File: src/rtl/dmem_arbiter.sv
// Round-robin arbiter sharing one single-port 2Kx32 data memory between the execute
// stage (port 0) and the debug/loader path (port 1). Optional macro: DMEM_ARB_FIXED_PRIO_EN.
module dmem_arbiter #(
    parameter int ADDR_W    = 11,
    parameter int DATA_W    = 32,
    parameter int MAX_BURST = 4
) (
    input  logic              clk,
    input  logic              rst,
    input  logic              p0_req,
    input  logic              p0_we,
    input  logic [ADDR_W-1:0] p0_addr,
    input  logic [DATA_W-1:0] p0_wdata,
    output logic              p0_gnt,
    output logic              p0_rvalid,
    output logic [DATA_W-1:0] p0_rdata,
    input  logic              p1_req,
    input  logic              p1_we,
    input  logic [ADDR_W-1:0] p1_addr,
    input  logic [DATA_W-1:0] p1_wdata,
    output logic              p1_gnt,
    output logic              p1_rvalid,
    output logic [DATA_W-1:0] p1_rdata,
    output logic              mem_cen,
    output logic              mem_wen,
    output logic              mem_oen,
    output logic [ADDR_W-1:0] mem_addr,
    output logic [DATA_W-1:0] mem_d,
    input  logic [DATA_W-1:0] mem_q,
    output logic [8:0]        dbg_state
);

    // Handshake: a requester holds pX_req with stable we/addr/wdata until it sees pX_gnt
    // high in the same cycle; that cycle performs the access. Reads return pX_rvalid with
    // pX_rdata exactly one cycle after the grant. There is no ready/backpressure on returns.

    typedef enum logic [1:0] {
        SEL_NONE = 2'd0,
        SEL_P0   = 2'd1,
        SEL_P1   = 2'd2
    } sel_t;

    localparam logic [3:0] BURST_LIM = 4'(MAX_BURST - 1);

    sel_t       owner_q, owner_d;
    sel_t       rd_tag_q, rd_tag_d;
    sel_t       win;
    logic       last_q, last_d;      // 0: port 0 won most recently, 1: port 1
    logic [3:0] burst_cnt_q, burst_cnt_d;

    always_comb begin
        win = SEL_NONE;
        if (rst) begin
            win = SEL_NONE;
`ifdef DMEM_ARB_FIXED_PRIO_EN
        end else if (p0_req) begin
            win = SEL_P0;
        end else if (p1_req) begin
            win = SEL_P1;
        end
`else
        end else if (p0_req && p1_req) begin
            case (owner_q)
                SEL_P0: begin
                    if (burst_cnt_q < BURST_LIM) win = SEL_P0;
                    else                         win = SEL_P1;
                end
                SEL_P1: begin
                    if (burst_cnt_q < BURST_LIM) win = SEL_P1;
                    else                         win = SEL_P0;
                end
                default: begin
                    if (last_q) win = SEL_P0;
                    else        win = SEL_P1;
                end
            endcase
        end else if (p0_req) begin
            win = SEL_P0;
        end else if (p1_req) begin
            win = SEL_P1;
        end
`endif
    end

    always_comb begin
        p0_gnt   = 1'b0;
        p1_gnt   = 1'b0;
        mem_cen  = 1'b1;
        mem_wen  = 1'b1;
        mem_oen  = 1'b0;
        mem_addr = '0;
        mem_d    = '0;
        case (win)
            SEL_P0: begin
                p0_gnt   = 1'b1;
                mem_cen  = 1'b0;
                mem_wen  = ~p0_we;
                mem_addr = p0_addr;
                mem_d    = p0_wdata;
            end
            SEL_P1: begin
                p1_gnt   = 1'b1;
                mem_cen  = 1'b0;
                mem_wen  = ~p1_we;
                mem_addr = p1_addr;
                mem_d    = p1_wdata;
            end
            default: ;
        endcase
    end

    always_comb begin
        owner_d     = owner_q;
        burst_cnt_d = burst_cnt_q;
        last_d      = last_q;
        rd_tag_d    = SEL_NONE;
        if (win == SEL_NONE) begin
            owner_d     = SEL_NONE;
            burst_cnt_d = 4'd0;
        end else if (win == owner_q) begin
            if (burst_cnt_q != 4'hF) burst_cnt_d = burst_cnt_q + 4'd1;
        end else begin
            owner_d     = win;
            burst_cnt_d = 4'd0;
            last_d      = (win == SEL_P1);
        end
        if (win == SEL_P0 && !p0_we) rd_tag_d = SEL_P0;
        if (win == SEL_P1 && !p1_we) rd_tag_d = SEL_P1;
    end

    always_ff @(posedge clk) begin
        if (rst) begin
            owner_q     <= SEL_NONE;
            burst_cnt_q <= 4'd0;
            last_q      <= 1'b1;
            rd_tag_q    <= SEL_NONE;
        end else begin
            owner_q     <= owner_d;
            burst_cnt_q <= burst_cnt_d;
            last_q      <= last_d;
            rd_tag_q    <= rd_tag_d;
        end
    end

    // A read granted just before reset must not surface while reset is held.
    assign p0_rvalid = (rd_tag_q == SEL_P0) && !rst;
    assign p1_rvalid = (rd_tag_q == SEL_P1) && !rst;
    assign p0_rdata  = p0_rvalid ? mem_q : '0;
    assign p1_rdata  = p1_rvalid ? mem_q : '0;

    assign dbg_state = {owner_q, last_q, burst_cnt_q, rd_tag_q};

endmodule

File: config.mk
export PLATFORM = asap7
export DESIGN_NAME = dmem_arbiter
export DESIGN_NICKNAME = d
export VERILOG_FILES = /design/src/rtl/dmem_arbiter.sv
export SDC_FILE = /design/constraint.sdc
export NUM_CORES = 1
export LEC_CHECK = 0
export ABC_AREA = 1
export BUFFER_PORTS_ARGS = -buffer_cell BUFx2_ASAP7_75t_R
export CORE_MARGIN = 2
export CORE_UTILIZATION = 36
export CORNER = WC
export DETAILED_ROUTE_END_ITERATION = 16
export PLACE_DENSITY = 0.83
export SETUP_SLACK_MARGIN = 10.0
export SLEW_MARGIN = 20
export SYNTH_ARGS = -nofsm -noshare
export SYNTH_HDL_FRONTEND = slang
export SYNTH_SLANG_ARGS = --single-unit
File: constraint.sdc
# times in ps, capacitances in fF
create_clock -name clk -period 540 [get_ports clk]
set_input_delay 108 -clock clk [delete_from_list [all_inputs] [get_ports clk]]
set_output_delay 108 -clock clk [all_outputs]
set_load 2 [all_outputs]
==> results of run 1 <==
cells by family (layout without fill, tap and decap cells):
kind of cell           Yosys count  after routing  synth area share [%]
AO/OA/AOI/OAI                   62             62                  28.2
XOR/XNOR                         4              4                  2.49
buffers and inverters           88            310                  27.4
flip-flops                       9              9                  9.97
other                            1              1                 0.166
AND/OR/NAND/NOR                 90             90                  31.8
through the flow:
stage	TNS (ps)	setup WS (ps)	hold WS (ps)	instances	power, mW
after floorplan	0	13.6	95.7	254	0.0543
after global placement	0	30.3	100	503	0.0686
after detailed placement	0	17.5	104	503	0.0693
after CTS	-922	-25.9	65.2	525	0.0922
after global routing	-2158	-56.1	64.2	538	0.0990
final	-1425	-39.2	66.2	538	0.0953
state kept, by name, summed over array words and instances, names as in the netlist:
register,cells
burst_cnt_q,4
last_q,1
owner_q,2
rd_tag_q,2
cell type report:
class                   count  area share (%)
well taps                  62            3.99
tie cells                   1          0.0965
multi-input cells         156            36.5
repair buffers            282            49.3
repair inverters            3           0.676
flip-flops and latches      9            5.82
clock buffers               4           0.933
inverters                  21            2.70
layer usage:
| layer | part of all wire, % | vias to the layer above | GRT usage [%] |
|---|---|---|---|
| M5 | 11 | 0 | 6.06 |
| M2 | 30 | 1590 | 17.1 |
| M6 | 0 | 0 | 0 |
| M1 | - | 1271 | - |
| M3 | 39 | 355 | 15.7 |
| M4 | 19 | 127 | 8.56 |
| M7 | 0 | - | 0 |
power groups by stage:
| stage | registers, mW | clock network, mW | logic (mW) |
|---|---|---|---|
| 3_5_place_dp | 0.0182 | 0 | 0.0511 |
| 4_1_cts | 0.0173 | 0.0168 | 0.0581 |
| 6_report | 0.0174 | 0.0169 | 0.0610 |
| 3_3_place_gp | 0.0181 | 0 | 0.0505 |
| 5_1_grt | 0.0174 | 0.0178 | 0.0638 |
| 2_1_floorplan | 0.0182 | 0 | 0.0361 |
cells in the mapped netlist (all sizes together):
cell type and number:
NAND3 1, TIELO 1, OAI21 7, AND2 67
BUF 67, INV 21, NOR3 1, OR3 1
AO21 1, AND3 2, DFFHQN 9, NOR2 9
NAND2 9, AOI21 7, XOR2 3, AO32 43
AOI211 4, XNOR2 1
final timing paths:
check / depth (start not counted) / slack (ps) / to
worst max-delay path: 10 / -39 / mem_addr[10]
worst min register to register: 2 / 123 / burst_cnt_q[3]
worst min-delay path: 2 / 66 / rd_tag_q[0]
worst max register to register: 13 / 18 / last_q
what timing repair did:
action / CTS / global route
pin swaps: 2 / 11
resized for setup: 67 / 15
cloned: 3 / 3
setup endpoints to repair: 47 / 47
setup buffers: 15 / 10
==> results.ini, run 1 <==
[status]
status=finished, violations left
violations=setup timing

[global_route]
grt_pass1_vias=3205
grt-ovfl-total=0
grt_max_degree=45
grt_usage_pct=9.49
grt_pass1_wl_um=1910

[yosys]
netlist_area_um2=26.3
yosys-top-cells-area=AND2x2, AO32x1, BUFx3, DFFHQNx1, BUFx2
postSynthAreaPerCell_um2=0.104
synth_nets=378
yosysTopAreaCell=AND2x2
ys_types=28
netlist_instances=254
ys_seq_area_share_pct=9.97
synth_top_area_share_pct=22.3
synth_warnings=1
synth-seq-cells=9

[drt]
wl_m3_um=524
drt_iter0_drc=78
m4_length_um=260
num_vias=3343
wl_m2_um=409
wl_um=1350
drcViolationCount=0
viasPerCell=6.21
ant_nets=0
drt_first_pass_iters=4
avgRoutedWirePerCell_um=2.51

[clock_network]
clkTransAtPathRegs_ps=34
cts_hold_buf=0
ctsLongestPathBuffers=2
cts_root_buffer=BUFx2
clk_latency_ps=62
tritoncts=done
cts_inserted_buffers=3
clock_sinks=9
htreeDepth=1

[critical_path]
criticalPathCategory=register to primary output
crit_path_start=owner_q[1]
end_kind=primary output
cp_slowest_cell=DFFHQNx2
startpoint_type=register
critPathMaxStageDelay_ps=113
cp.buffers_inverters=5
required_ps=432
cp_cell_sequence=BUFx6f > INVx5 > NAND2x2 > NAND2x2 > NAND2x2 > OAI21x1 > BUFx6f > BUFx6f > AO32x1 > BUFx3
critPathArrivalTime_ps=471
path_max_fanout=11
critPathTopFamily=buffers and inverters
r2r-start=owner_q[1]

[finish]
n_fill_cell=342
stdcell_area_um2=45.3
layout_commonest_cell=BUFx2
multiInputGateArea_um2=16.5
register_area_um2=2.64
area_delta_synth_final_pct=72.1
drive_gt1_share_pct=78.6
antenna_cells=0
fin_util_pct=63.9
most-common-layout-cells=BUFx2, AND2x2, BUFx3
final_nets=601

[sta]
drv_slew=0
max_freq_mhz=1730
fin_skew_ps=5.40
grt_setup_unrepaired=true
postLayoutSetupSlackWorst_ps=-39.2
setup_violations=46
tightest_slew_ps=139
relSlewSlack_pct=56.6
finalHoldViolations=0
min_period_ps=579
fin_crit_sh_pct=107

[die]
die_area_um2=158
io_pins=247
die_w_um=12.6
core_area_um2=71.0
start_util_pct=37.1
rows=31
die_h_um=12.6

[power]
switching_power_uw=34.5
clock_power_share_pct=17.7
combPwrFrac_pct=64.0
internal_power_uw=60.0
power_frac_seq_pct=18.2
p_per_area_mw_per_mm2=2100
switching_share_pct=36.3
p_leak_nw=776
ir_drop_v=0.000678

[placed_design]
hpwlAfterDp_um=1090
portBuffers=245
place_area_um2=40.7
gp_congestion=0.557

[hold_path]
hp-class=input pin to register
min_from=p0_we

[run]
maxCapViolCount=0

No activity file was read; power rests on OpenSTA's default activity.
==> run 2, diff against run 1 <==
==> constraint.sdc (replaced) <==
# times in ps, capacitances in fF
create_clock -name clk -period 540 [get_ports clk]
set_input_delay 27 -clock clk [delete_from_list [all_inputs] [get_ports clk]]
set_output_delay 27 -clock clk [all_outputs]
set_load 2 [all_outputs]
==> run 2 against run 1 <==
The flow now finishes without violations. Cell count down 4.5%. Clock power barely moved. Clock-buffer cell count stayed put. Worst setup slack better by 64 ps. Largest cell class unchanged. Critical path type unchanged.
==> results.ini, run 2 (synthesis gave the netlist of run 1 again) <==
[clock_network]
cts_inserted_buffers=3  ; unchanged
clock_sinks=9  ; unchanged
clk_latency_ps=60  ; -2 ps
clkTransAtPathRegs_ps=33  ; about the same
cts_root_buffer=BUFx2
htreeDepth=1  ; unchanged
ctsLongestPathBuffers=2  ; unchanged
tritoncts=done

[die]
start_util_pct=37.1  ; unchanged
die_h_um=12.6  ; unchanged
die_area_um2=158  ; unchanged
core_area_um2=71.0  ; unchanged
rows=31  ; unchanged
die_w_um=12.6  ; unchanged
io_pins=247  ; unchanged

[global_route]
grt_pass1_wl_um=1870  ; -1.9%
grt_pass1_vias=3142  ; -2.0%
grt_max_degree=45  ; unchanged
grt-ovfl-total=0  ; unchanged
grt_usage_pct=9.26  ; -0.22 points

[drt]
wl_m3_um=519  ; -0.95%
wl_um=1300  ; -3.8%
avgRoutedWirePerCell_um=2.52  ; +0.71%
wl_m2_um=387  ; -5.4%
viasPerCell=6.35  ; +2.2%
drcViolationCount=0  ; unchanged
m4_length_um=248  ; -4.6%
drt_iter0_drc=90  ; +15%
ant_nets=0  ; unchanged
drt_first_pass_iters=4  ; unchanged
num_vias=3263  ; -2.4%

[placed_design]
hpwlAfterDp_um=1120  ; +2.9%
gp_congestion=0.556  ; -0.14%
place_area_um2=40.4  ; -0.89%
portBuffers=245  ; unchanged

[finish]
largest_reg_flops=4  ; unchanged
n_fill_cell=389  ; +14%
reg.largest.list=burst_cnt_q (4), owner_q (2), rd_tag_q (2)
most-common-layout-cells=BUFx2, AND2x2, AO32x1
layout_commonest_cell=BUFx2
stdcell_area_um2=41.9  ; -7.5%
fin_util_pct=59.1  ; -4.8 points
final_nets=577  ; -4.0%
regMostFlops=burst_cnt_q
register_area_um2=2.65  ; +0.55%
multiInputGateArea_um2=16.5  ; -0.35%
drive_gt1_share_pct=77.0  ; -1.6 points
antenna_cells=0  ; unchanged
area_delta_synth_final_pct=59.2

[critical_path]
critPathArrivalTime_ps=488  ; +17 ps
required_ps=513  ; +81 ps
critPathMaxStageDelay_ps=97  ; -16 ps
cp_common_cell=OAI21x1
startpoint_type=register
end_kind=primary output
cp_slowest_cell=DFFHQNx1
path_max_fanout=44  ; +33
cp_cell_sequence=NOR2x2 > INVx1 > NAND2x1 > OAI21x1 > OAI21x1 > BUFx10 > AO32x1 > BUFx2
criticalPathCategory=register to primary output

[power]
ir_drop_v=0.000739  ; +9.0%
p_leak_nw=675  ; -13%
internal_power_uw=53.6  ; -11%
combPwrFrac_pct=60.8  ; -3.2 points
clock_power_share_pct=19.1  ; +1.4 points
power_frac_seq_pct=20.1  ; +1.9 points
p_per_area_mw_per_mm2=2070  ; -1.6%
switching_share_pct=37.4  ; +1.1 points
switching_power_uw=32.4  ; -6.1%

[sta]
setup_violations=0  ; -100%
finalHoldViolations=0  ; unchanged
grt_setup_unrepaired=true
fin_crit_sh_pct=95.3  ; -12 points
finalSetupTns_ps=0  ; +1425 ps
fin_skew_ps=5.30  ; -0.100 ps
tightest_slew_ps=158  ; +19.3 ps
max_freq_mhz=1940  ; +13%
drv_slew=0  ; unchanged
min_period_ps=515  ; -64.4 ps
relSlewSlack_pct=50.6  ; -6.0 points

[status]
status=finished, final reports clean

[run]
maxCapViolCount=0  ; unchanged

[hold_path]
hp-class=input pin to register

==> run 2: cell types whose count changed in the layout (fill, tap and decap cells not counted), sizes merged <==
cell / change
BUF: -23
INV: -1
==> run 2: worst paths after layout <==
path	end	slack (ps)	startpoint	cells past startpoint
max	mem_d[18]	25	burst_cnt_q[0]	8
min	last_q	8	rst	3
max reg2reg	last_q	75	owner_q[1]	11
min reg2reg	burst_cnt_q[3]	101	burst_cnt_q[3]	1
==> run 2: metal layers <==
metal | vias to the layer above | part of all wire, % | track usage (%)
M1 | 1223 | - | -
M2 | 1567 | 30 | 16.2
M3 | 349 | 40 | 16.3
M4 | 122 | 19 | 8.14
M5 | 2 | 11 | 5.45
M6 | 0 | 0 | 0
M7 | - | 0 | 0
==> run 2: timing repair <==
action / in CTS / in global routing
setup buffers: 3 / 4
pin swaps: 1 / 0
hold endpoints to repair: 2 / 0
hold buffers: 2 / 0
gates resized for setup: 4 / 2
cloned: 2 / 0
setup endpoints to repair: 45 / 45
==> run 2: layout make-up <==
type | instances | area share [%]
multi-input combinational | 156 | 39.3
tap | 62 | 4.31
timing repair buffer | 259 | 45.9
clock buffer | 4 | 1.01
tie | 1 | 0.104
timing repair inverter | 2 | 0.313
inverter | 21 | 2.75
sequential | 9 | 6.33
==> run 2: power by group through the flow <==
stage | clock network, mW | registers (mW) | logic (mW)
2_1_floorplan | 0 | 0.0181 | 0.0361
3_3_place_gp | 0 | 0.0185 | 0.0496
3_5_place_dp | 0 | 0.0185 | 0.0503
4_1_cts | 0.0165 | 0.0179 | 0.0516
5_1_grt | 0.0176 | 0.0174 | 0.0554
6_report | 0.0166 | 0.0174 | 0.0527
==> run 2: through the flow <==
stage	total power, mW	setup WS (ps)	std cells	hold slack, ps
5_1_grt	0.0905	7.41	514	6.59
3_3_place_gp	0.0681	55.7	499	53.1
4_1_cts	0.0861	9.62	510	9.28
3_5_place_dp	0.0689	46.8	499	52.0
6_report	0.0867	25.2	514	8.21
2_1_floorplan	0.0543	89.2	254	22.3
==> run 2: critical path, delay by kind of cell (launching register included) <==
kind | cells | cell delay (ps)
AND/OR/NAND/NOR | 2 | 58
buffers and inverters | 3 | 133
AO/OA/AOI/OAI | 3 | 128
flip-flops | 1 | 97
